This run uses the ASAP7 PDK with modified .lib files. The gates' delay, capacitance and power values were changed, so the results differ from those of the original ASAP7. The other PDK files (.lef, .gds, wire RC) are unchanged.

<file path="src/rtl/tli4970_spi_responder_if.sv">
// SPI pins between the board's TLI4970 master and the sensor responder.
`timescale 1ns/1ps
interface tli4970_spi_responder_if;
   logic spi_clk;
   logic spi_cs;
   logic spi_miso;
   logic spi_miso_oe;

   modport master (output spi_clk, output spi_cs, input spi_miso, input spi_miso_oe);
   modport slave  (input spi_clk, input spi_cs, output spi_miso, output spi_miso_oe);
endinterface

</file>
<file path="src/rtl/tli4970_spi_responder.sv">
// TLI4970 current-sensor impersonator: answers SPI reads with 16-bit sensor-value frames
// (even parity, ocd flag, 13-bit offset-binary current code) built from current_in.
`timescale 1ns/1ps
module tli4970_spi_responder #(
   parameter int OFFSET     = 4096,
   parameter int CODE_MAX   = 8191,
   parameter int FRAME_BITS = 16
) (
   input  logic                      clk,
   input  logic                      reset,
   input  logic signed [15:0]        current_in,
   input  logic                      ocd_in,
   tli4970_spi_responder_if.slave    spi,
   output logic                      frame_done,
   output logic                      frame_abort,
   output logic [15:0]               frame_count
);

   typedef enum logic [1:0] {IDLE, SHIFT, DONE} state_t;

   localparam logic signed [16:0] OFFSET_S   = 17'(OFFSET);
   localparam logic signed [16:0] CODE_MAX_S = 17'(CODE_MAX);
   localparam logic [4:0]         BITS_LAST  = 5'(FRAME_BITS);

   state_t      state, state_nxt;
   logic [15:0] shreg, shreg_nxt;
   logic [4:0]  bitcnt, bitcnt_nxt;
   logic        miso_q, miso_nxt;
   logic        oe_q, oe_nxt;
   logic        done_nxt, abort_nxt;
   logic [15:0] count_nxt;

   logic sclk_p0, sclk_p1, sclk_p2;
   logic cs_p0, cs_p1, cs_p2;
   logic sclk_rise, sclk_fall, cs_rise, cs_fall;

   // Returns {sat, code}: clamp the offset sum into the 13-bit code range.
   function automatic logic [13:0] sat_code(input logic signed [16:0] sum);
      if (sum < 17'sd0)
         return {1'b1, 13'd0};
      else if (sum > CODE_MAX_S)
         return {1'b1, 13'(CODE_MAX)};
      else
         return {1'b0, sum[12:0]};
   endfunction

   function automatic logic [15:0] build_frame(input logic signed [15:0] cur, input logic ocd);
      logic signed [16:0] sum;
      logic [13:0]        sc;
      logic [15:0]        f;
      sum   = $signed({cur[15], cur}) + OFFSET_S;
      sc    = sat_code(sum);
      f     = {1'b0, 1'b0, ocd | sc[13], sc[12:0]};
      f[14] = ^f[13:0];
      return f;
   endfunction

   // Stage p0/p1: two-FF synchronisers; p2: edge-detect history.
   always_ff @(posedge clk or posedge reset) begin
      if (reset) begin
         sclk_p0 <= 1'b0;
         sclk_p1 <= 1'b0;
         sclk_p2 <= 1'b0;
         cs_p0   <= 1'b0;
         cs_p1   <= 1'b0;
         cs_p2   <= 1'b0;
      end else begin
         sclk_p0 <= spi.spi_clk;
         sclk_p1 <= sclk_p0;
         sclk_p2 <= sclk_p1;
         cs_p0   <= spi.spi_cs;
         cs_p1   <= cs_p0;
         cs_p2   <= cs_p1;
      end
   end

   assign sclk_rise = sclk_p1 & ~sclk_p2;
   assign sclk_fall = ~sclk_p1 & sclk_p2;
   assign cs_rise   = cs_p1 & ~cs_p2;
   assign cs_fall   = ~cs_p1 & cs_p2;

   always_ff @(posedge clk or posedge reset) begin
      if (reset) begin
         state       <= IDLE;
         shreg       <= '0;
         bitcnt      <= '0;
         miso_q      <= 1'b0;
         oe_q        <= 1'b0;
         frame_done  <= 1'b0;
         frame_abort <= 1'b0;
         frame_count <= '0;
      end else begin
         state       <= state_nxt;
         shreg       <= shreg_nxt;
         bitcnt      <= bitcnt_nxt;
         miso_q      <= miso_nxt;
         oe_q        <= oe_nxt;
         frame_done  <= done_nxt;
         frame_abort <= abort_nxt;
         frame_count <= count_nxt;
      end
   end

   // CS edges are tested first so they win over a coincident SCLK edge.
   always_comb begin
      state_nxt  = state;
      shreg_nxt  = shreg;
      bitcnt_nxt = bitcnt;
      miso_nxt   = miso_q;
      oe_nxt     = oe_q;
      done_nxt   = 1'b0;
      abort_nxt  = 1'b0;
      count_nxt  = frame_count;
      case (state)
         IDLE: begin
            miso_nxt = 1'b0;
            oe_nxt   = 1'b0;
            if (cs_fall) begin
               shreg_nxt  = build_frame(current_in, ocd_in);
               bitcnt_nxt = '0;
               oe_nxt     = 1'b1;
               state_nxt  = SHIFT;
            end
         end
         SHIFT: begin
            if (cs_rise) begin
               abort_nxt = 1'b1;
               oe_nxt    = 1'b0;
               miso_nxt  = 1'b0;
               state_nxt = IDLE;
            end else if (sclk_rise) begin
               miso_nxt   = shreg[15];
               shreg_nxt  = {shreg[14:0], 1'b0};
               bitcnt_nxt = bitcnt + 5'd1;
            end else if (sclk_fall && bitcnt == BITS_LAST) begin
               done_nxt  = 1'b1;
               count_nxt = frame_count + 16'd1;
               state_nxt = DONE;
            end
         end
         DONE: begin
            if (cs_rise) begin
               oe_nxt    = 1'b0;
               miso_nxt  = 1'b0;
               state_nxt = IDLE;
            end else if (sclk_rise) begin
               miso_nxt = 1'b0;
            end
         end
         default: state_nxt = IDLE;
      endcase
   end

   assign spi.spi_miso    = miso_q;
   assign spi.spi_miso_oe = oe_q;

endmodule

</file>
<file path="src/flat_wrapper.sv">
// flat-port wrapper written by rule: the top's interface ports become plain ports
module tli4970_spi_responder_flat 
#(
   parameter int OFFSET     = 4096,
   parameter int CODE_MAX   = 8191,
   parameter int FRAME_BITS = 16
)
  (clk, reset, current_in, ocd_in, frame_done, frame_abort, frame_count, spi_spi_clk, spi_spi_cs, spi_spi_miso, spi_spi_miso_oe);
  tli4970_spi_responder_if spi_i ();
  input  logic clk;
  input  logic reset;
  input  logic signed [15:0] current_in;
  input  logic ocd_in;
  output logic frame_done;
  output logic frame_abort;
  output logic [15:0] frame_count;
  input wire logic [$bits(spi_i.spi_clk)-1:0] spi_spi_clk;
  input wire logic [$bits(spi_i.spi_cs)-1:0] spi_spi_cs;
  output wire logic [$bits(spi_i.spi_miso)-1:0] spi_spi_miso;
  output wire logic [$bits(spi_i.spi_miso_oe)-1:0] spi_spi_miso_oe;
  assign spi_i.spi_clk = spi_spi_clk;
  assign spi_i.spi_cs = spi_spi_cs;
  assign spi_spi_miso = spi_i.spi_miso;
  assign spi_spi_miso_oe = spi_i.spi_miso_oe;
  tli4970_spi_responder #(.OFFSET(OFFSET), .CODE_MAX(CODE_MAX), .FRAME_BITS(FRAME_BITS)) u_core (.clk(clk), .reset(reset), .current_in(current_in), .ocd_in(ocd_in), .spi(spi_i), .frame_done(frame_done), .frame_abort(frame_abort), .frame_count(frame_count));
endmodule
</file>
<file path="config.mk">
export PLATFORM = asap7
export DESIGN_NAME = tli4970_spi_responder_flat
export DESIGN_NICKNAME = d
export VERILOG_FILES = /design/src/rtl/tli4970_spi_responder_if.sv /design/src/rtl/tli4970_spi_responder.sv /design/src/flat_wrapper.sv
export SDC_FILE = /design/constraint.sdc
export NUM_CORES = 1
export LEC_CHECK = 0
export ABC_AREA = 1
export ABC_CLOCK_PERIOD_IN_PS = 335
export BC_NLDM_LIB_FILES = /design/modified/asap7sc7p5t_AO_RVT_FF_nldm_211120.lib /design/modified/asap7sc7p5t_INVBUF_RVT_FF_nldm_220122.lib /design/modified/asap7sc7p5t_OA_RVT_FF_nldm_211120.lib /design/modified/asap7sc7p5t_SIMPLE_RVT_FF_nldm_211120.lib /design/modified/asap7sc7p5t_SEQ_RVT_FF_nldm_220123.lib
export BUFFER_PORTS_ARGS = -buffer_cell BUFx2_ASAP7_75t_R
export CAP_MARGIN = 40
export CORE_MARGIN = 3
export CORE_UTILIZATION = 62
export CORNER = BC
export DETAILED_ROUTE_END_ITERATION = 16
export PLACE_DENSITY = 0.86
export RECOVER_POWER = 50
export SETUP_SLACK_MARGIN = 10.0
export SYNTH_ARGS = -nofsm -noshare
export SYNTH_HDL_FRONTEND = slang
export SYNTH_SLANG_ARGS = --single-unit
export TNS_END_PERCENT = 50
</file>
<file path="constraint.sdc">
# times in ps, capacitances in fF
create_clock -name clk -period 335 [get_ports clk]
set_input_delay 67 -clock clk [delete_from_list [all_inputs] [get_ports clk]]
set_output_delay 67 -clock clk [all_outputs]
set_load 5 [all_outputs]
</file>
<file path="asap7_excerpts/config.mk">
# From asap7/config.mk (excerpt)
# The design's config.mk overrides what is set with ?=.
export DONT_USE_CELLS          = *x1p*_ASAP7* *xp*_ASAP7*
export DONT_USE_CELLS          += SDF* ICG*
export PLACE_DENSITY ?= 0.60
export MIN_ROUTING_LAYER       ?= M2
export MIN_CLK_ROUTING_LAYER   ?= M4
export MAX_ROUTING_LAYER       ?= M7
</file>
<file path="asap7_excerpts/tech.lef">
# From asap7/lef/asap7_tech_1x_201209.lef (excerpt)
LAYER M1
  TYPE ROUTING ;
  DIRECTION VERTICAL ;
  PITCH 0.036 ;
  WIDTH 0.018 ;
END M1
LAYER M2
  TYPE ROUTING ;
  DIRECTION HORIZONTAL ;
  WIDTH 0.018 ;
  PITCH 0.045 0.036 ;
END M2
LAYER M3
  TYPE ROUTING ;
  DIRECTION VERTICAL ;
  PITCH 0.036 ;
  WIDTH 0.018 ;
END M3
LAYER M4
  TYPE ROUTING ;
  DIRECTION HORIZONTAL ;
  PITCH 0.048 ;
  WIDTH 0.024 ;
END M4
LAYER M5
  TYPE ROUTING ;
  DIRECTION VERTICAL ;
  PITCH 0.048 ;
  WIDTH 0.024 ;
END M5
LAYER M6
  TYPE ROUTING ;
  DIRECTION HORIZONTAL ;
  PITCH 0.064 ;
  WIDTH 0.032 ;
END M6
LAYER M7
  TYPE ROUTING ;
  DIRECTION VERTICAL ;
  PITCH 0.064 ;
  WIDTH 0.032 ;
  TYPE ROUTING ;
  DIRECTION VERTICAL ;
END M7
# From asap7/lef/asap7sc7p5t_28_R_1x_220121a.lef (excerpt)
SITE asap7sc7p5t
  CLASS CORE ;
  SIZE 0.054 BY 0.270 ;
END asap7sc7p5t
</file>
<file path="asap7_excerpts/setRC.tcl">
# From asap7/setRC.tcl (excerpt)
# Resistance in kohm and capacitance in fF, per um of wire. Final timing uses extracted values instead.
set_layer_rc -layer M2 -resistance 4.62311E-02 -capacitance 1.84542E-01
set_layer_rc -layer M3 -resistance 3.63251E-02 -capacitance 1.53955E-01
set_layer_rc -layer M4 -resistance 2.03083E-02 -capacitance 1.89434E-01
set_layer_rc -layer M5 -resistance 1.93005E-02 -capacitance 1.71593E-01
set_layer_rc -layer M6 -resistance 1.18619E-02 -capacitance 1.76146E-01
set_layer_rc -layer M7 -resistance 1.25311E-02 -capacitance 1.47030E-01
set_wire_rc -signal -resistance 3.23151E-02 -capacitance 1.73323E-01
set_wire_rc -clock -resistance 5.13971E-02 -capacitance 1.44549E-01
</file>
<file path="asap7_excerpts/modified/cells.lib">
/* modified .lib: these are not the original PDK's values */
/* Excerpt of the modified library that the flow read. Cells: for some kinds of gate, the type with
   the most total area after synthesis (run 1). It also covers part of the worst setup path after
   synthesis (run 1). Some of that path's arcs have their delay table, with only the index points
   near the path's slews and loads. The other tables are samples, cut to their first index points.
   Units and nominal conditions, the same in each file, are given once. Everything else is left out.
   */
/* /design/modified/asap7sc7p5t_AO_RVT_FF_nldm_211120.lib (modified) */
library (asap7sc7p5t_AO_RVT_FF_nldm_211120) {
  delay_model : table_lookup;
  capacitive_load_unit (1,ff);
  leakage_power_unit : "1pW";
  time_unit : "1ps";
  voltage_unit : "1V";
  nom_voltage : 0.77;
  lu_table_template (delay_template_7x7_x1) {
    variable_1 : input_net_transition;
    variable_2 : total_output_net_capacitance;
  }
  cell (AOI22x1_ASAP7_75t_R) {
    area : 0.1458;
    leakage_power () {
      value : 87.1191;
    }
    pin (Y) {
      direction : output;
      function : "(!A1 * !B1) + (!A1 * !B2) + (!A2 * !B1) + (!A2 * !B2)";
      timing () {
        related_pin : "A1";
        timing_sense : negative_unate;
        timing_type : combinational;
        cell_rise (delay_template_7x7_x1) {
          index_1 ("5, 10");
          index_2 ("0.72, 1.44");
          values ( \
            "10.4554, 12.6752", \
            "12.2444, 14.4535" \
          );
        }
      }
    }
    pin (A1) {
      direction : input;
      capacitance : 1.45068;
    }
    pin (A2) {
      direction : input;
      capacitance : 1.6153;
    }
    pin (B1) {
      direction : input;
      capacitance : 1.33486;
    }
    pin (B2) {
      direction : input;
      capacitance : 1.51076;
    }
  }
}
/* /design/modified/asap7sc7p5t_INVBUF_RVT_FF_nldm_220122.lib (modified) */
library (asap7sc7p5t_INVBUF_RVT_FF_nldm_211120) {
  lu_table_template (delay_template_7x7_x1) {
    variable_1 : input_net_transition;
    variable_2 : total_output_net_capacitance;
  }
  power_lut_template (power_template_7x7_x1) {
    variable_1 : input_transition_time;
    variable_2 : total_output_net_capacitance;
  }
  cell (BUFx6f_ASAP7_75t_R) {
    area : 0.1458;
    leakage_power () {
      value : 200.916;
    }
    pin (Y) {
      direction : output;
      function : "A";
      timing () {
        related_pin : "A";
        timing_sense : positive_unate;
        timing_type : combinational;
        cell_rise (delay_template_7x7_x1) {
          index_1 ("5, 10, 20");
          index_2 ("2.88, 5.76, 11.52");
          values ( \
            "13.5273, 15.5827, 19.1371", \
            "15.4338, 17.4788, 21.0023", \
            "18.5014, 20.5701, 24.1089" \
          );
        }
      }
    }
    pin (A) {
      direction : input;
      capacitance : 1.47981;
    }
  }
  cell (INVx1_ASAP7_75t_R) {
    area : 0.04374;
    leakage_power () {
      value : 15.3296;
    }
    pin (Y) {
      direction : output;
      function : "!A";
      internal_power () {
        related_pin : "A";
        rise_power (power_template_7x7_x1) {
          index_1 ("5, 10");
          index_2 ("0.72, 1.44, 2.88");
          values ( \
            "0.168603, 0.173646, 0.177783", \
            "0.162336, 0.165371, 0.168442" \
          );
        }
      }
    }
    pin (A) {
      direction : input;
      capacitance : 0.711065;
    }
  }
  cell (INVx3_ASAP7_75t_R) {
    area : 0.0729;
    pin (Y) {
      direction : output;
      function : "!A";
      timing () {
        related_pin : "A";
        timing_sense : negative_unate;
        timing_type : combinational;
        cell_rise (delay_template_7x7_x1) {
          index_1 ("20, 40");
          index_2 ("2.88, 5.76, 11.52");
          values ( \
            "11.1754, 15.3694, 21.8748", \
            "14.94, 20.5836, 29.1275" \
          );
        }
      }
    }
    pin (A) {
      direction : input;
      capacitance : 2.03783;
    }
  }
}
/* /design/modified/asap7sc7p5t_OA_RVT_FF_nldm_211120.lib (modified) */
library (asap7sc7p5t_OA_RVT_FF_nldm_211120) {
  lu_table_template (delay_template_7x7_x1) {
    variable_1 : input_net_transition;
    variable_2 : total_output_net_capacitance;
  }
  cell (OA21x2_ASAP7_75t_R) {
    area : 0.10206;
    leakage_power () {
      value : 55.6447;
    }
    pin (Y) {
      direction : output;
      function : "(A1 * B) + (A2 * B)";
      timing () {
        related_pin : "A1";
        timing_sense : positive_unate;
        timing_type : combinational;
        cell_rise (delay_template_7x7_x1) {
          index_1 ("5, 10");
          index_2 ("1.44, 2.88");
          values ( \
            "17.5159, 20.35", \
            "19.1526, 21.9873" \
          );
        }
      }
    }
    pin (A1) {
      direction : input;
      capacitance : 0.859516;
    }
    pin (A2) {
      direction : input;
      capacitance : 0.901401;
    }
    pin (B) {
      direction : input;
      capacitance : 0.884486;
    }
  }
}
/* /design/modified/asap7sc7p5t_SIMPLE_RVT_FF_nldm_211120.lib (modified) */
library (asap7sc7p5t_SIMPLE_RVT_FF_nldm_250407) {
  lu_table_template (delay_template_7x7) {
    variable_1 : input_net_transition;
    variable_2 : total_output_net_capacitance;
  }
  power_lut_template (power_template_7x7) {
    variable_1 : input_transition_time;
    variable_2 : total_output_net_capacitance;
  }
  cell (AND3x1_ASAP7_75t_R) {
    area : 0.08748;
    cell_leakage_power : 36.7549;
    leakage_power () {
      value : 36.7549;
    }
    pin (Y) {
      direction : output;
      function : "(A * B * C)";
    }
    pin (A) {
      direction : input;
      capacitance : 0.914651;
    }
    pin (B) {
      direction : input;
      capacitance : 0.857426;
    }
    pin (C) {
      direction : input;
      capacitance : 0.903584;
    }
  }
  cell (AND3x4_ASAP7_75t_R) {
    area : 0.20412;
    pin (Y) {
      direction : output;
      function : "(A * B * C)";
      timing () {
        related_pin : "A";
        timing_sense : positive_unate;
        timing_type : combinational;
        cell_rise (delay_template_7x7) {
          index_1 ("20, 40, 80");
          index_2 ("5.76, 11.52");
          values ( \
            "17.9283, 21.3037", \
            "20.7335, 24.1744", \
            "24.3891, 27.7711" \
          );
        }
      }
    }
    pin (A) {
      direction : input;
      capacitance : 1.51936;
    }
    pin (B) {
      direction : input;
      capacitance : 1.45699;
    }
    pin (C) {
      direction : input;
      capacitance : 1.50667;
    }
  }
  cell (NAND2x1_ASAP7_75t_R) {
    area : 0.08748;
    cell_leakage_power : 38.7021;
    leakage_power () {
      value : 38.7021;
    }
    pin (Y) {
      direction : output;
      function : "(!A) + (!B)";
    }
    pin (A) {
      direction : input;
      capacitance : 1.18688;
    }
    pin (B) {
      direction : input;
      capacitance : 1.1886;
    }
  }
  cell (NAND2x2_ASAP7_75t_R) {
    area : 0.1458;
    pin (Y) {
      direction : output;
      function : "(!A) + (!B)";
      timing () {
        related_pin : "B";
        timing_sense : negative_unate;
        timing_type : combinational;
        cell_fall (delay_template_7x7) {
          index_1 ("10, 20, 40, 80");
          index_2 ("5.76, 11.52");
          values ( \
            "9.76462, 14.8874", \
            "12.1662, 17.5551", \
            "15.2947, 22.2355", \
            "18.9648, 28.2096" \
          );
        }
      }
    }
    pin (A) {
      direction : input;
      capacitance : 2.309;
    }
    pin (B) {
      direction : input;
      capacitance : 2.44394;
    }
  }
  cell (NOR2x1_ASAP7_75t_R) {
    area : 0.08748;
    cell_leakage_power : 23.8539;
    leakage_power () {
      value : 23.8539;
    }
    pin (Y) {
      direction : output;
      function : "(!A * !B)";
    }
    pin (A) {
      direction : input;
      capacitance : 1.52522;
    }
    pin (B) {
      direction : input;
      capacitance : 1.54587;
    }
  }
  cell (NOR2x2_ASAP7_75t_R) {
    area : 0.1458;
    pin (Y) {
      direction : output;
      function : "(!A * !B)";
      timing () {
        related_pin : "A";
        timing_sense : negative_unate;
        timing_type : combinational;
        cell_rise (delay_template_7x7) {
          index_1 ("10, 20, 40");
          index_2 ("2.88, 5.76, 11.52, 23.04");
          values ( \
            "10.4279, 14.3673, 22.1373, 37.5699", \
            "12.4489, 16.8209, 24.6641, 40.1441", \
            "15.1841, 20.4167, 29.3435, 45.1211" \
          );
        }
      }
    }
    pin (A) {
      direction : input;
      capacitance : 2.95163;
    }
    pin (B) {
      direction : input;
      capacitance : 3.11721;
    }
  }
  cell (OR4x1_ASAP7_75t_R) {
    area : 0.10206;
    cell_leakage_power : 36.8767;
    leakage_power () {
      value : 36.8767;
    }
    pin (Y) {
      direction : output;
      function : "(A) + (B) + (C) + (D)";
      timing () {
        related_pin : "A";
        timing_sense : positive_unate;
        timing_type : combinational;
        cell_rise (delay_template_7x7) {
          index_1 ("5, 10");
          index_2 ("0.72, 1.44, 2.88");
          values ( \
            "6.94768, 8.38219, 11.0725", \
            "7.94038, 9.37662, 12.0748" \
          );
        }
      }
    }
    pin (A) {
      direction : input;
      capacitance : 0.801455;
    }
    pin (B) {
      direction : input;
      capacitance : 0.748647;
    }
    pin (C) {
      direction : input;
      capacitance : 0.747047;
    }
    pin (D) {
      direction : input;
      capacitance : 0.76914;
    }
  }
  cell (TIEHIx1_ASAP7_75t_R) {
    area : 0.04374;
    cell_leakage_power : 0.432423;
    leakage_power () {
      value : 0.432423;
    }
    pin (H) {
      direction : output;
      function : "1";
    }
  }
  cell (XOR2x2_ASAP7_75t_R) {
    area : 0.16038;
    cell_leakage_power : 66.2424;
    leakage_power () {
      value : 66.2424;
    }
    pin (Y) {
      direction : output;
      function : "(A * !B) + (!A * B)";
      timing () {
        related_pin : "A";
        timing_sense : non_unate;
        timing_type : combinational;
        cell_rise (delay_template_7x7) {
          index_1 ("5, 10");
          index_2 ("1.44, 2.88");
          values ( \
            "19.0114, 21.1391", \
            "20.2191, 22.3502" \
          );
        }
      }
      internal_power () {
        related_pin : "B";
        rise_power (power_template_7x7) {
          index_1 ("5, 10, 20");
          index_2 ("1.44, 2.88");
          values ( \
            "2.08719, 2.10899", \
            "2.06743, 2.09363", \
            "2.05624, 2.08082" \
          );
        }
      }
    }
    pin (A) {
      direction : input;
      capacitance : 1.11533;
    }
    pin (B) {
      direction : input;
      capacitance : 1.21155;
    }
  }
}
/* /design/modified/asap7sc7p5t_SEQ_RVT_FF_nldm_220123.lib (modified) */
library (asap7sc7p5t_SEQ_RVT_FF_nldm_220123) {
  lu_table_template (delay_template_7x7) {
    variable_1 : input_net_transition;
    variable_2 : total_output_net_capacitance;
  }
  power_lut_template (passive_power_template_7x1) {
    variable_1 : input_transition_time;
  }
  cell (DFFASRHQNx1_ASAP7_75t_R) {
    area : 0.37908;
    leakage_power () {
      value : 112.496;
    }
    pin (QN) {
      direction : output;
      function : "IQN";
      timing () {
        related_pin : "CLK";
        timing_sense : non_unate;
        timing_type : rising_edge;
        cell_fall (delay_template_7x7) {
          index_1 ("5, 10, 20");
          index_2 ("1.44, 2.88, 5.76");
          values ( \
            "49.7421, 57.5106, 69.3596", \
            "51.6328, 59.4022, 71.2476", \
            "55.0719, 62.8519, 74.6979" \
          );
        }
      }
    }
    pin (CLK) {
      direction : input;
      capacitance : 0.613845;
      internal_power () {
        when : "(!D * !RESETN * !SETN * !QN)";
        rise_power (passive_power_template_7x1) {
          index_1 ("5, 10, 20");
          values ( \
            "0.39471, 0.388999, 0.383467" \
          );
        }
      }
    }
    pin (D) {
      direction : input;
      capacitance : 0.760583;
    }
    pin (RESETN) {
      direction : input;
      capacitance : 0.979549;
    }
    pin (SETN) {
      direction : input;
      capacitance : 1.42064;
    }
    ff (IQN,IQNN) {
      clear : "!SETN";
      clocked_on : "CLK";
      next_state : "!D";
      preset : "!RESETN";
    }
  }
}
</file>
The following results are with the modified .lib, not the original.
Word level (Yosys, flattened, before mapping)

Cells that the tools add are included.

Add/subtract/negate cells: 3
Magnitude comparators: 2
Eq/ne operators: 12
Mux-type cells: 32
Bitwise gates (word level): 11
Reductions and logical operators: 12

Operators by type and width:

| cell                                                            | number |
|---|---|
| two-way mux 14 bit                                              | 4 |
| two-way mux 16 bit                                              | 3 |
| one-hot mux 16 bit (2 select lines)                             | 1 |
| adder 16 x 14 -> 17 bit, second input constant                  | 1 |
| greater-than comparator 17 x 14 -> 1 bit, second input constant | 1 |
| less-than comparator 17 x 1 -> 1 bit, second input constant     | 1 |
| adder 16 x 1 -> 16 bit, second input constant                   | 1 |
| two-way mux 5 bit                                               | 3 |
| parity 14 bit                                                   | 1 |
| two-way mux 1 bit                                               | 12 |
| AND reduction 4 bit                                             | 3 |
| two-way mux 2 bit                                               | 5 |
| one-hot mux 5 bit (2 select lines)                              | 1 |
| != test 3 x 1 -> 1 bit, second input constant                   | 3 |
| != test 2 x 1 -> 1 bit, second input constant                   | 4 |
| inverter 1 bit                                                  | 6 |
| one-hot mux 2 bit (3 select lines)                              | 1 |
| adder 5 x 1 -> 5 bit, second input constant                     | 1 |
| == test 5 bit, second input constant                            | 1 |
| bitwise AND 1 bit                                               | 4 |
| nonzero test 2 bit                                              | 2 |
| != test 3 bit, second input constant                            | 1 |
| one-hot mux 1 bit (3 select lines)                              | 1 |
| AND reduction 3 bit                                             | 1 |
| other kinds (10)                                                | 10 |

Flip-flop bits (word level): 49
Input bits: 21
Output and inout bits: 20
Logic and storage cells: 86

Logic depth before layout (Yosys ltp)

Gate-level depths: netlist (run 1).

Word-level depth: 10
Mapped depth: 11
Depth with buffers taken out: 11

Least setup slack after synthesis (run 1)

OpenSTA, ideal clock, no wires.

Path kind: reg2reg
Start: register u_core.state[0]
End: register u_core.frame_count[10]
Setup time: 18.0 ps
Arrival time: 212.8 ps
Required time: 317.0 ps
Path slack: 104.2 ps
Cell stages (with the launch flop): 10
Path buffers: 0
Clock period less this slack: 230.8 ps
Path through: DFFASRHQNx1 -> INVx3 -> NAND2x2 -> NOR2x2 -> INVx3 -> NOR2x2 -> AND3x4 -> AND3x1 -> AND3x1 -> XOR2x2

Word-level cells in the longest chain between the ends: 2

RTL lines:

| element                       | line                         | RTL |
|---|---|---|
| from (decl)                   | tli4970_spi_responder.sv:25  | `state_t state, state_nxt;` |
| from (signal assigned)        | tli4970_spi_responder.sv:93  | `state <= state_nxt;` |
| == test 2 x 1 -> 1 bit        | tli4970_spi_responder.sv:114 | `case (state)` |
| AND reduction 4 bit (no line) | -                            |  |
| to (signal assigned)          | tli4970_spi_responder.sv:100 | `frame_count <= count_nxt;` |
| to (decl)                     | tli4970_spi_responder.sv:16  | `output logic [15:0] frame_count` |

No other way between the ends.
A chain may end at the register's enable or synchronous reset.

Worst setup path in the final report (run 1)

Start: register u_core.state[0]
End: register u_core.shreg[3]

Word-level cells in the longest chain between the ends: 3
Elaborated cells on any way between the ends: 8
Those cells by class: 4 x eq/ne; 1 x mux; 3 x reduce/logical

RTL lines:

| element                                                        | line                         | RTL |
|---|---|---|
| == test 2 x 1 -> 1 bit or logical NOT 2 bit (tied branches)    | tli4970_spi_responder.sv:114 |  |
| != test 2 x 1 -> 1 bit (no line), or another cell as far along | -                            |  |
| AND reduction 4 bit (no line)                                  | -                            |  |
| to (signal assigned)                                           | tli4970_spi_responder.sv:94  | `shreg <= shreg_nxt;` |
| to (decl)                                                      | tli4970_spi_responder.sv:26  | `logic [15:0] shreg, shreg_nxt;` |

Several ways; a longest one is shown, not always the timed one.

Use of the excerpt's cells after synthesis (run 1)

Instances and area:

| cell                          | number | total area (µm²) |
|---|---|---|
| DFFASRHQNx1                   | 49     | 18.575 |
| XOR2x2                        | 15     | 2.406 |
| INVx1                         | 50     | 2.187 |
| AOI22x1                       | 11     | 1.604 |
| OA21x2                        | 15     | 1.531 |
| NAND2x1                       | 15     | 1.312 |
| AND3x1                        | 11     | 0.962 |
| BUFx6f                        | 4      | 0.583 |
| OR4x1                         | 5      | 0.510 |
| NAND2x2                       | 3      | 0.437 |
| NOR2x1                        | 4      | 0.350 |
| NOR2x2                        | 2      | 0.292 |
| AND3x4                        | 1      | 0.204 |
| INVx3                         | 2      | 0.146 |
| TIEHIx1                       | 1      | 0.044 |
| types not in the excerpt (19) | 73     | 8.165 |
| total                         | 261    | 39.308 |

Cell delays on the worst setup path before layout (run 1)

OpenSTA, ideal clock, no wires.

Path kind: reg2reg
Launch clock arrival: 0.0 ps

Arcs:

| cell        | pins      | edges        | input transition (ps) | output load (fF) | cell delay (ps) | arrival at the output (ps) |
|---|---|---|---|---|---|---|
| DFFASRHQNx1 | CLK -> QN | rise -> fall | 0.0                   | 3.93             | 59.9            | 59.9 |
| INVx3       | A -> Y    | fall -> rise | 39.1                  | 7.54             | 23.0            | 82.9 |
| NAND2x2     | B -> Y    | rise -> fall | 28.5                  | 8.38             | 16.3            | 99.1 |
| NOR2x2      | A -> Y    | fall -> rise | 22.6                  | 3.99             | 14.5            | 113.7 |
| INVx3       | A -> Y    | rise -> fall | 17.9                  | 4.45             | 11.3            | 125.0 |
| NOR2x2      | A -> Y    | fall -> rise | 13.7                  | 7.04             | 17.0            | 142.0 |
| AND3x4      | A -> Y    | rise -> rise | 26.6                  | 5.88             | 18.9            | 160.9 |
| AND3x1      | A -> Y    | rise -> rise | 10.9                  | 3.84             | 18.8            | 179.8 |
| AND3x1      | A -> Y    | rise -> rise | 19.1                  | 1.03             | 14.3            | 194.1 |
| XOR2x2      | A -> Y    | rise -> rise | 8.1                   | 0.76             | 18.8            | 212.8 |

Arrival time: 212.8 ps
Required time: 317.0 ps
Path slack: 104.2 ps

The following results are with the modified .lib, not the original.
==> impl_metrics.toml, run 1 <==
[routing]
wl_per_cell_um = 1.79
num_vias = 2619
drt_iter0_drc = 72
routed.top_layer = "M5"
wl_m2_um = 234
drt_pass1_iterations = 4
postRouteAntennaNets = 0
wl_um = 734
route.m3.wl_um = 378
drcViolationCount = 0
routed-wl-m4_um = 101
drt-vias-per-instance = 6.40

[yosys]
yosys_warnings = 1
ys_ff_latch = 49
yosys-top-cells-area = "DFFASRHQNx1 (47%), XOR2x2 (6.1%), INVx1 (5.6%), AOI22x1 (4.1%), OA21x2 (3.9%)"
async_reset_ff_share_pct = 100
synth_top_cells_by_count = "INVx1 (50), DFFASRHQNx1 (49), NAND2x1 (15), OA21x2 (15), XOR2x2 (15)"
syn-cell-area_um2 = 39.3
ys.flop_type = "DFFASRHQNx1"
synth_xor_area_share_pct = 8.72
yosys.area.top_type_share_pct = 47.3
synth_comb_area_leader = "simple AND/OR/NAND/NOR gates"
synth_adder_area_share_pct = 0
yosys.area_share.simple_pct = 18.6
postSynthAreaPerCell_um2 = 0.151
yosysUniqueCellTypes = 34
synth_cells = 261
synth_top_area_cell = "DFFASRHQNx1"
synth_compound_area_share_pct = 16.8
yosysMostFrequentCell = "INVx1"
ys_seq_area_share_pct = 47.3

[clock_tree]
clk_latency_ps = 57
cts_sinks = 49
numCtsBuffers = 5
clk_pin_slew_ps = 52
htreeDepth = 2
clockBufferDepth = 2
cts_tree = "done"
root_buffer = "BUFx2"
cts_resized = 0
postCtsSetupBuffers = 0
holdBufCountCts = 2

[timing]
hold_violations = 0
timing_worst_slew_pin_value_ps = 156
period_minus_slack_ps = 301
layout_setup_ws_ps = 34.4
setup_violations = 0
tns_ps = 0
fin_crit_sh_pct = 89.7
fmax_mhz = 3330
clock_skew_ps = 7.16
max_slew_margin_pct = 51.3
rsz0062_at_grt = "false"
slew_viol_final = 0
whs_ps = 14.5

[layout]
fillers = 276
fin_nets = 373
layout-drive-gt1-share_pct = 31.4
fin_cells = 409
diodes = 0
area_delta_synth_final_pct = 17.5

[worst_hold_path]
hold_class = "input port to register"
hp-start = "spi_spi_cs"

[worst_setup_path]
worstPathArrival_ps = 339
critPathTopFamily = "simple AND/OR/NAND/NOR gates"
critPathSlowestCell = "DFFASRHQNx1"
cp-end-kind = "register"
worstSetupPathType = "register to register"
critPathBufInv = 2
cp_cell_sequence = "INVx1 > NAND2x2 > NOR2x2 > NAND2x1 > AND2x4 > INVx5 > OA21x2 > AOI22x1"
cp.required_ps = 374
startpoint_type = "register"
r2r_slack_ps = 34
startpoint = "u_core.state[0]$_DFFE_PP0P_"
r2r_start = "u_core.state[0]$_DFFE_PP0P_"
max_stage_delay_ps = 70
path_max_fanout = 19

[global_routing]
globalRouteTotalUtil_pct = 4.56
grt_pass1_vias = 2334
grt_start_max_net_pins = 33
grt_pass1_wl_um = 1150
grt.overflow.total = 0

[die]
die_h_um = 14.0
die_w_um = 14.0
dieArea_um2 = 195
initial_core_util_pct = 65.5
pin_count = 41
coreArea_um2 = 60.0
rows = 28

[pwr]
power.total_uw = 651
leakagePower_uw = 0.0126
power.density_nw_per_um2 = 14100
peakVddDrop_v = 0.00466

[placement]
hpwl_um = 577
gp_congestion = 0.538
io_buffers = 40
place_inst = 399
dp_worst_setup_slack_ps = 47.8

[run_status]
status = "finished clean"

[job]
maxCapViolations = 0
-- flip-flops by register name (all words and copies together) (netlist names) --
register	count
u_core.cs_p0	1
u_core.frame_abort	1
u_core.cs_p2	1
u_core.state	2
u_core.shreg	16
u_core.spi.spi_miso	1
u_core.spi.spi_miso_oe	1
u_core.frame_done	1
u_core.sclk_p2	1
u_core.bitcnt	5
u_core.cs_p1	1
u_core.sclk_p0	1
u_core.frame_count	16
u_core.sclk_p1	1
-- layout make-up --
cell class                 count  area, um^2  share of cell area [%]
clock buffer                   5       0.365                   0.789
clock inverter                 3       0.510                    1.10
tie                           49        2.14                    4.64
multi-input combinational    150        17.4                    37.6
sequential                    49        18.6                    40.2
tap                           56        1.63                    3.53
inverter                      53        2.41                    5.21
timing repair buffer          44        3.22                    6.97
-- placed cells by master, fill, tap and decap left out, types with 4 or more instances in the layout --
| cell | n |
|---|---|
| INVx1 | 51 |
| DFFASRHQNx1 | 49 |
| TIEHIx1 | 49 |
| BUFx2 | 48 |
| NAND2x1 | 15 |
| XOR2x2 | 15 |
| OA21x2 | 15 |
| AO21x1 | 13 |
| AND3x1 | 11 |
| AOI22x1 | 11 |
| AND2x2 | 9 |
| AND4x1 | 9 |
| AO221x1 | 7 |
| OAI21x1 | 7 |
| OR4x1 | 5 |
| NOR2x1 | 4 |
| XOR2x1 | 4 |
| OR2x2 | 4 |
-- where the power goes --
| group | switching, uW | internal, uW |
|---|---|---|
| Sequential | 37.2 | 263 |
| Combinational | 107 | 103 |
| Clock | 93.4 | 47.6 |
| Total | 237 | 414 |
-- metrics by stage --
stage          util, %  area (um^2)
2_1_floorplan        -         41.4
6_report          77.0         46.2
3_5_place_dp      75.8         45.5
3_3_place_gp      75.2         45.2
5_1_grt           77.0         46.2
4_1_cts           77.5         46.5
-- layer usage --
metal	vias to the layer above	track usage, %
M2	1443	8.54
M7	-	0
M6	0	0
M5	0	1.29
M1	982	-
M4	31	3.09
M3	163	9.29
-- kinds of logic after synthesis --
group,Yosys count
other,1
flip-flops,49
AO/OA/AOI/OAI,57
AND/OR/NAND/NOR,72
buffers and inverters,61
XOR/XNOR,21
-- final timing paths --
kind | depth (start not counted) | to
min in group asynchronous | 2 | u_core.frame_count[9]$_DFFE_PP0P_
setup / recovery | 8 | u_core.shreg[3]$_DFFE_PP0P_
hold / removal | 2 | u_core.cs_p0$_DFF_PP0_
max in group asynchronous | 3 | u_core.shreg[7]$_DFFE_PP0P_
setup reg to reg | 8 | u_core.shreg[3]$_DFFE_PP0P_
hold reg to reg | 1 | u_core.sclk_p2$_DFF_PP0_
Power figures use the tool's default switching activity.
==> inputs of run 2 (changes only) <==
--- a/config.mk
+++ b/config.mk
@@ -5,7 +5,6 @@
 export SDC_FILE = /design/constraint.sdc
 export NUM_CORES = 1
 export LEC_CHECK = 0
-export ABC_AREA = 1
 export ABC_CLOCK_PERIOD_IN_PS = 335
 export BC_NLDM_LIB_FILES = /design/modified/asap7sc7p5t_AO_RVT_FF_nldm_211120.lib /design/modified/asap7sc7p5t_INVBUF_RVT_FF_nldm_220122.lib /design/modified/asap7sc7p5t_OA_RVT_FF_nldm_211120.lib /design/modified/asap7sc7p5t_SIMPLE_RVT_FF_nldm_211120.lib /design/modified/asap7sc7p5t_SEQ_RVT_FF_nldm_220123.lib
 export BUFFER_PORTS_ARGS = -buffer_cell BUFx2_ASAP7_75t_R
The following results are with the modified .lib, not the original.
==> run 2 against run 1 <==
Via count fell by 8.9%. Area after synthesis fell by 2.5%. Clock skew fell by 1.2 ps. Fmax rose by 3.2%. Hold slack improved by 4.6 ps. Synthesized cell count fell by 9.6%. Global-route usage fell by 0.16 points. Die area fell by 1.4%. Critical path type unchanged. Largest power group unchanged.
==> impl_metrics.toml, run 2 <==
[worst_setup_path]
path_max_fanout = 19
max_stage_delay_ps = 74
cp_cell_sequence = "INVx1 > NAND2x1 > NOR2x2 > NAND2x2 > OR5x1 > NOR2x1 > XNOR2x2"
r2r_start = "u_core.state[0]$_DFFE_PP0P_"
r2r_slack_ps = 44
worstSetupPathType = "register to register"
critPathSlowestCell = "DFFASRHQNx1"
startpoint_type = "register"
worstRegToRegCells = 7
cp.required_ps = 377
worstPathArrival_ps = 333
r2r-end = "u_core.frame_count[10]$_DFFE_PP0P_"
cp-end-kind = "register"

[yosys]
synth_top_area_cell = "DFFASRHQNx1"
ys_ff_latch = 49
yosysUniqueCellTypes = 34
synth_cells = 236
ys.flop_type = "DFFASRHQNx1"
yosysMostFrequentCell = "DFFASRHQNx1"
yosys_warnings = 1
postSynthAreaPerCell_um2 = 0.162
syn-cell-area_um2 = 38.3
async_reset_ff_share_pct = 100
ys_seq_area_share_pct = 48.5
yosys.area.top_type_share_pct = 48.5
yosys-top-cells-area = "DFFASRHQNx1 (48%), XNOR2x2 (8.4%), OAI21x1 (4.9%), AOI21x1 (4.0%), OA211x2 (3.7%)"
synth_top_cells_by_count = "DFFASRHQNx1 (49), INVx1 (29), XNOR2x2 (20)"

[die]
die_h_um = 13.9
coreArea_um2 = 59.2
pin_count = 41
initial_core_util_pct = 64.7
die_w_um = 13.9
dieArea_um2 = 192
rows = 28

[routing]
drcViolationCount = 0
drt_iter0_drc = 86
wl_per_cell_um = 1.77
drt_pass1_iterations = 4
wl_um = 678
num_vias = 2387
postRouteAntennaNets = 0
drt-vias-per-instance = 6.25

[job]
maxCapViolations = 0

[pwr]
leakagePower_uw = 0.0123
power.total_uw = 692
peakVddDrop_v = 0.00385
power.density_nw_per_um2 = 15500

[run_status]
status = "finished clean"

[layout]
fin_area_um2 = 44.8
fin_util_pct = 75.7
diodes = 0
area_delta_synth_final_pct = 16.9
fin_nets = 346
reg_top3 = "u_core.frame_count x16, u_core.shreg x16, u_core.bitcnt x5"
layout.cells.most_common_list = "DFFASRHQNx1 (49), TIEHIx1 (49), BUFx2 (48)"
fillers = 308
layout-drive-gt1-share_pct = 34.4

[timing]
rsz0062_at_grt = "false"
whs_ps = 19.1
tns_ps = 0
fmax_mhz = 3430
max_slew_margin_pct = 46.4
period_minus_slack_ps = 291
timing_worst_slew_pin_value_ps = 171
hold_violations = 0
clock_skew_ps = 5.94
setup_violations = 0
fin_crit_sh_pct = 87.0
slew_viol_final = 0

[worst_hold_path]
hp-start = "spi_spi_clk"
hold_class = "input port to register"
whs_path_depth = 2
holdPathEnd = "u_core.sclk_p0$_DFF_PP0_"

[clock_tree]
holdBufCountCts = 0
cts_tree = "done"
cts_sinks = 49
clockBufferDepth = 2
htreeDepth = 2
clk_pin_slew_ps = 45
cts_resized = 0
postCtsSetupBuffers = 0
numCtsBuffers = 5
root_buffer = "BUFx2"
clk_latency_ps = 55

[global_routing]
globalRouteTotalUtil_pct = 4.40
grt.overflow.total = 0
grt_pass1_vias = 2325
grt_start_max_net_pins = 50
grt_pass1_wl_um = 1110

[placement]
gp_congestion = 0.533
hpwl_um = 531
io_buffers = 40
postPlaceCellArea_um2 = 43.7
-- run 2: cell count changes after synthesis, sizes merged, moves of 8 or more --
cell	delta
OAI21	+9
OA211	+11
AOI22	-11
XOR2	-17
AO21	-9
AOI21	+11
OR3	+9
INV	-21
AND4	-8
XNOR2	+24
OA21	-11
-- run 2: metrics by stage --
stage	std cells	setup slack (ps)
global route	382	36.3
CTS	379	68.8
floorplan	284	112
global placement	371	81.8
finish	382	43.7
detailed placement	371	78.0
-- run 2: layer usage --
layer  up-vias  GRT usage, %  wire length [um]
M2        1285          8.28               210
M5           4          2.17                49
M4          44          2.76                85
M1         905             -                 -
M3         147          8.48               332
M7           -             0                 0
M6           2             0                 0
-- run 2: cell type report --
cell class	count	area, um^2	area share (%)
flip-flops and latches	49	18.6	41.5
multi-input cells	145	16.9	37.7
repair buffers	43	3.13	7.00
tie cells	49	2.14	4.79
well taps	56	1.63	3.65
inverters	32	1.41	3.16
clock buffers	7	0.919	2.05
clock inverters	1	0.0875	0.195
-- run 2: critical path: cells and delay by family (launching register included) --
| family | cells | cell delay [ps] |
|---|---|---|
| buffers and inverters | 1 | 24 |
| XOR/XNOR | 1 | 19 |
| AND/OR/NAND/NOR | 5 | 156 |
| flip-flops | 1 | 74 |
-- run 2: power by group --
part | internal [uW] | switching, uW
Combinational | 94.4 | 91.6
Sequential | 261 | 42.1
Clock | 119 | 83.6
-- run 2: how the worst max path moves through the flow --
stage | start | to | slack (ps) | cells after the start
final | u_core.state[0]$_DFFE_PP0P_ | u_core.frame_count[10]$_DFFE_PP0P_ | 44 | 7
after global routing | u_core.state[0]$_DFFE_PP0P_ | u_core.frame_count[10]$_DFFE_PP0P_ | 36 | 7
after CTS | u_core.state[1]$_DFFE_PP0P_ | u_core.bitcnt[4]$_DFFE_PP0P_ | 69 | 6
after detailed placement | u_core.state[1]$_DFFE_PP0P_ | u_core.bitcnt[4]$_DFFE_PP0P_ | 78 | 6
after global placement | u_core.state[1]$_DFFE_PP0P_ | u_core.bitcnt[4]$_DFFE_PP0P_ | 82 | 6
after floorplan | u_core.state[0]$_DFFE_PP0P_ | u_core.shreg[14]$_DFFE_PP0P_ | 112 | 8
-- run 2: kinds of logic after synthesis --
kind of cell	after synthesis	share of synthesized area, %
AO/OA/AOI/OAI	52	15.5
XOR/XNOR	28	11.9
other	1	0.114
buffers and inverters	41	7.15
adder cells (fa/ha/maj)	2	0.685
flip-flops	49	48.5
AND/OR/NAND/NOR	63	16.1
==> inputs of run 3 (changes only) <==
--- a/config.mk
+++ b/config.mk
@@ -13,7 +13,7 @@
 export CORE_UTILIZATION = 62
 export CORNER = BC
 export DETAILED_ROUTE_END_ITERATION = 16
-export PLACE_DENSITY = 0.86
+export PLACE_DENSITY = 0.85
 export RECOVER_POWER = 50
 export SETUP_SLACK_MARGIN = 10.0
 export SYNTH_ARGS = -nofsm -noshare
The following results are with the modified .lib, not the original.
==> run 3 against run 2 <==
Hold slack worse by 13 ps. Worst setup slack better by 0.57 ps. Design area is 0.98% lower. Sequential power hardly changed. Core utilization is 0.74 points lower. Via count is 0.75% higher. Power is 10% lower. Combinational power hardly changed. Non-clock buffer count is 1 lower.
==> impl_metrics.toml, run 3 (synthesis results as in run 2) <==
[run_status]
status = "finished clean"

[timing]
fmax_mhz = 3440
timing_worst_slew_pin_value_ps = 154
fin_crit_sh_pct = 86.8
tns_ps = 0
max_slew_margin_pct = 51.8
slew_viol_final = 0
layout_setup_ws_ps = 44.2
hold_violations = 0
clock_skew_ps = 5.47
rsz0062_at_grt = "false"
setup_violations = 0
period_minus_slack_ps = 291

[global_routing]
grt_start_max_net_pins = 50
m4_usage_pct = 2.64
grt.overflow.total = 0
grt_pass1_wl_um = 1060
busiest_layer = "M3"
use_m3_pct = 8.12
grt_use_m2_pct = 7.50
grt_pass1_vias = 2271
globalRouteTotalUtil_pct = 4.20

[worst_setup_path]
worstSetupPathType = "register to register"
worstRegToRegCells = 7
cp.required_ps = 376
max_stage_delay_ps = 74
critPathBufInv = 1
r2r-end = "u_core.frame_count[7]$_DFFE_PP0P_"
cp_cell_sequence = "INVx1 > NAND2x1 > NOR2x2 > NAND2x2 > OR5x1 > NOR2x1 > XNOR2x2"
cp-end-kind = "register"
r2r_slack_ps = 44
startpoint_type = "register"
critPathTopFamily = "simple AND/OR/NAND/NOR gates"
path_max_fanout = 19
worstPathArrival_ps = 332
critPathSlowestCell = "DFFASRHQNx1"
r2r_start = "u_core.state[0]$_DFFE_PP0P_"

[layout]
reg_top3 = "u_core.frame_count x16, u_core.shreg x16, u_core.bitcnt x5"
fin_area_um2 = 44.4
fin_nets = 345
layout-drive-gt1-share_pct = 34.2
area_delta_synth_final_pct = 15.8
diodes = 0
fin_cells = 381
layout.cells.most_common_list = "DFFASRHQNx1 (49), TIEHIx1 (49), BUFx2 (48)"

[routing]
drt_pass1_iterations = 4
drt_iter0_drc = 83
num_vias = 2405
drt-vias-per-instance = 6.31
wl_m2_um = 199
wl_um = 666
route.m3.wl_um = 322
drcViolationCount = 0
wl_per_cell_um = 1.75
routed-wl-m4_um = 87
postRouteAntennaNets = 0

[clock_tree]
postCtsSetupBuffers = 0
clk_latency_ps = 54
root_buffer = "BUFx2"
clk_pin_slew_ps = 43
cts_sinks = 49
clockBufferDepth = 2
cts_tree = "done"
numCtsBuffers = 5
htreeDepth = 2

[job]
maxCapViolations = 0

[worst_hold_path]
holdPathEnd = "u_core.cs_p0$_DFF_PP0_"
hold_class = "input port to register"
hp-start = "spi_spi_cs"
whs_path_depth = 1

[die]
pin_count = 41
rows = 28
initial_core_util_pct = 64.7
die_h_um = 13.9
die_w_um = 13.9
dieArea_um2 = 192
coreArea_um2 = 59.2

[pwr]
leakagePower_uw = 0.0119
peakVddDrop_v = 0.00382
power.total_uw = 623
power.density_nw_per_um2 = 14100

[placement]
gp_congestion = 0.558
hpwl_um = 527
dp_worst_setup_slack_ps = 78.6
place_inst = 371
io_buffers = 40
postPlaceCellArea_um2 = 43.7
-- run 3: cell count changes in the layout (fill, tap and decap cells not counted) --
cell    previous run  this run
BUFx24             1         0
-- run 3: how the worst max path moves through the flow --
stage	from	end	slack, ps	depth (start not counted)
after global placement	u_core.state[1]$_DFFE_PP0P_	u_core.bitcnt[4]$_DFFE_PP0P_	82	6
after CTS	u_core.state[1]$_DFFE_PP0P_	u_core.bitcnt[4]$_DFFE_PP0P_	71	6
after global routing	u_core.state[0]$_DFFE_PP0P_	u_core.frame_count[8]$_DFFE_PP0P_	36	7
after floorplan	u_core.state[0]$_DFFE_PP0P_	u_core.shreg[14]$_DFFE_PP0P_	112	8
after detailed placement	u_core.state[1]$_DFFE_PP0P_	u_core.bitcnt[4]$_DFFE_PP0P_	79	6
final	u_core.state[0]$_DFFE_PP0P_	u_core.frame_count[7]$_DFFE_PP0P_	44	7
-- run 3: worst register-to-register path: cells and delay by family, from the launching register on --
kind	cells	stage delay (ps)
DFF	1	74
buffers and inverters	1	24
and+or+nand+nor	5	162
xor gates and xnor gates	1	19
-- run 3: repair_timing --
item                      CTS  global route
resized for setup           0             0
hold endpoints to repair    0             1
hold buffers                0             1
-- run 3: where the power goes --
part / internal [uW] / switching [uW]
Sequential: 261 / 41.5
Clock: 56.6 / 79.0
Combinational: 94.0 / 90.9
Total: 412 / 211
-- run 3: area by class of cell --
type                            instances  area, um^2
Clock inverter                          1      0.0875
Sequential cell                        49        18.6
Fill cell                             326        14.8
Inverter                               32        1.41
Timing Repair Buffer                   42        3.06
Tap cell                               56        1.63
Multi-Input combinational cell        145        16.9
Tie cell                               49        2.14
Clock buffer                            7       0.554
-- run 3: layer usage --
| layer | vias up | share of wire, % |
|---|---|---|
| M2 | 1303 | 30 |
| M3 | 146 | 48 |
| M7 | - | 0 |
| M1 | 901 | - |
| M4 | 51 | 13 |
| M5 | 2 | 8.4 |
| M6 | 2 | 0 |
-- run 3: through the flow --
stage               util (%)  hold WS (ps)
floorplan                  -          39.0
global placement        73.8          39.8
detailed placement      73.8          39.5
CTS                     74.9          3.86
global route            74.9          1.33
finish                  74.9          6.13
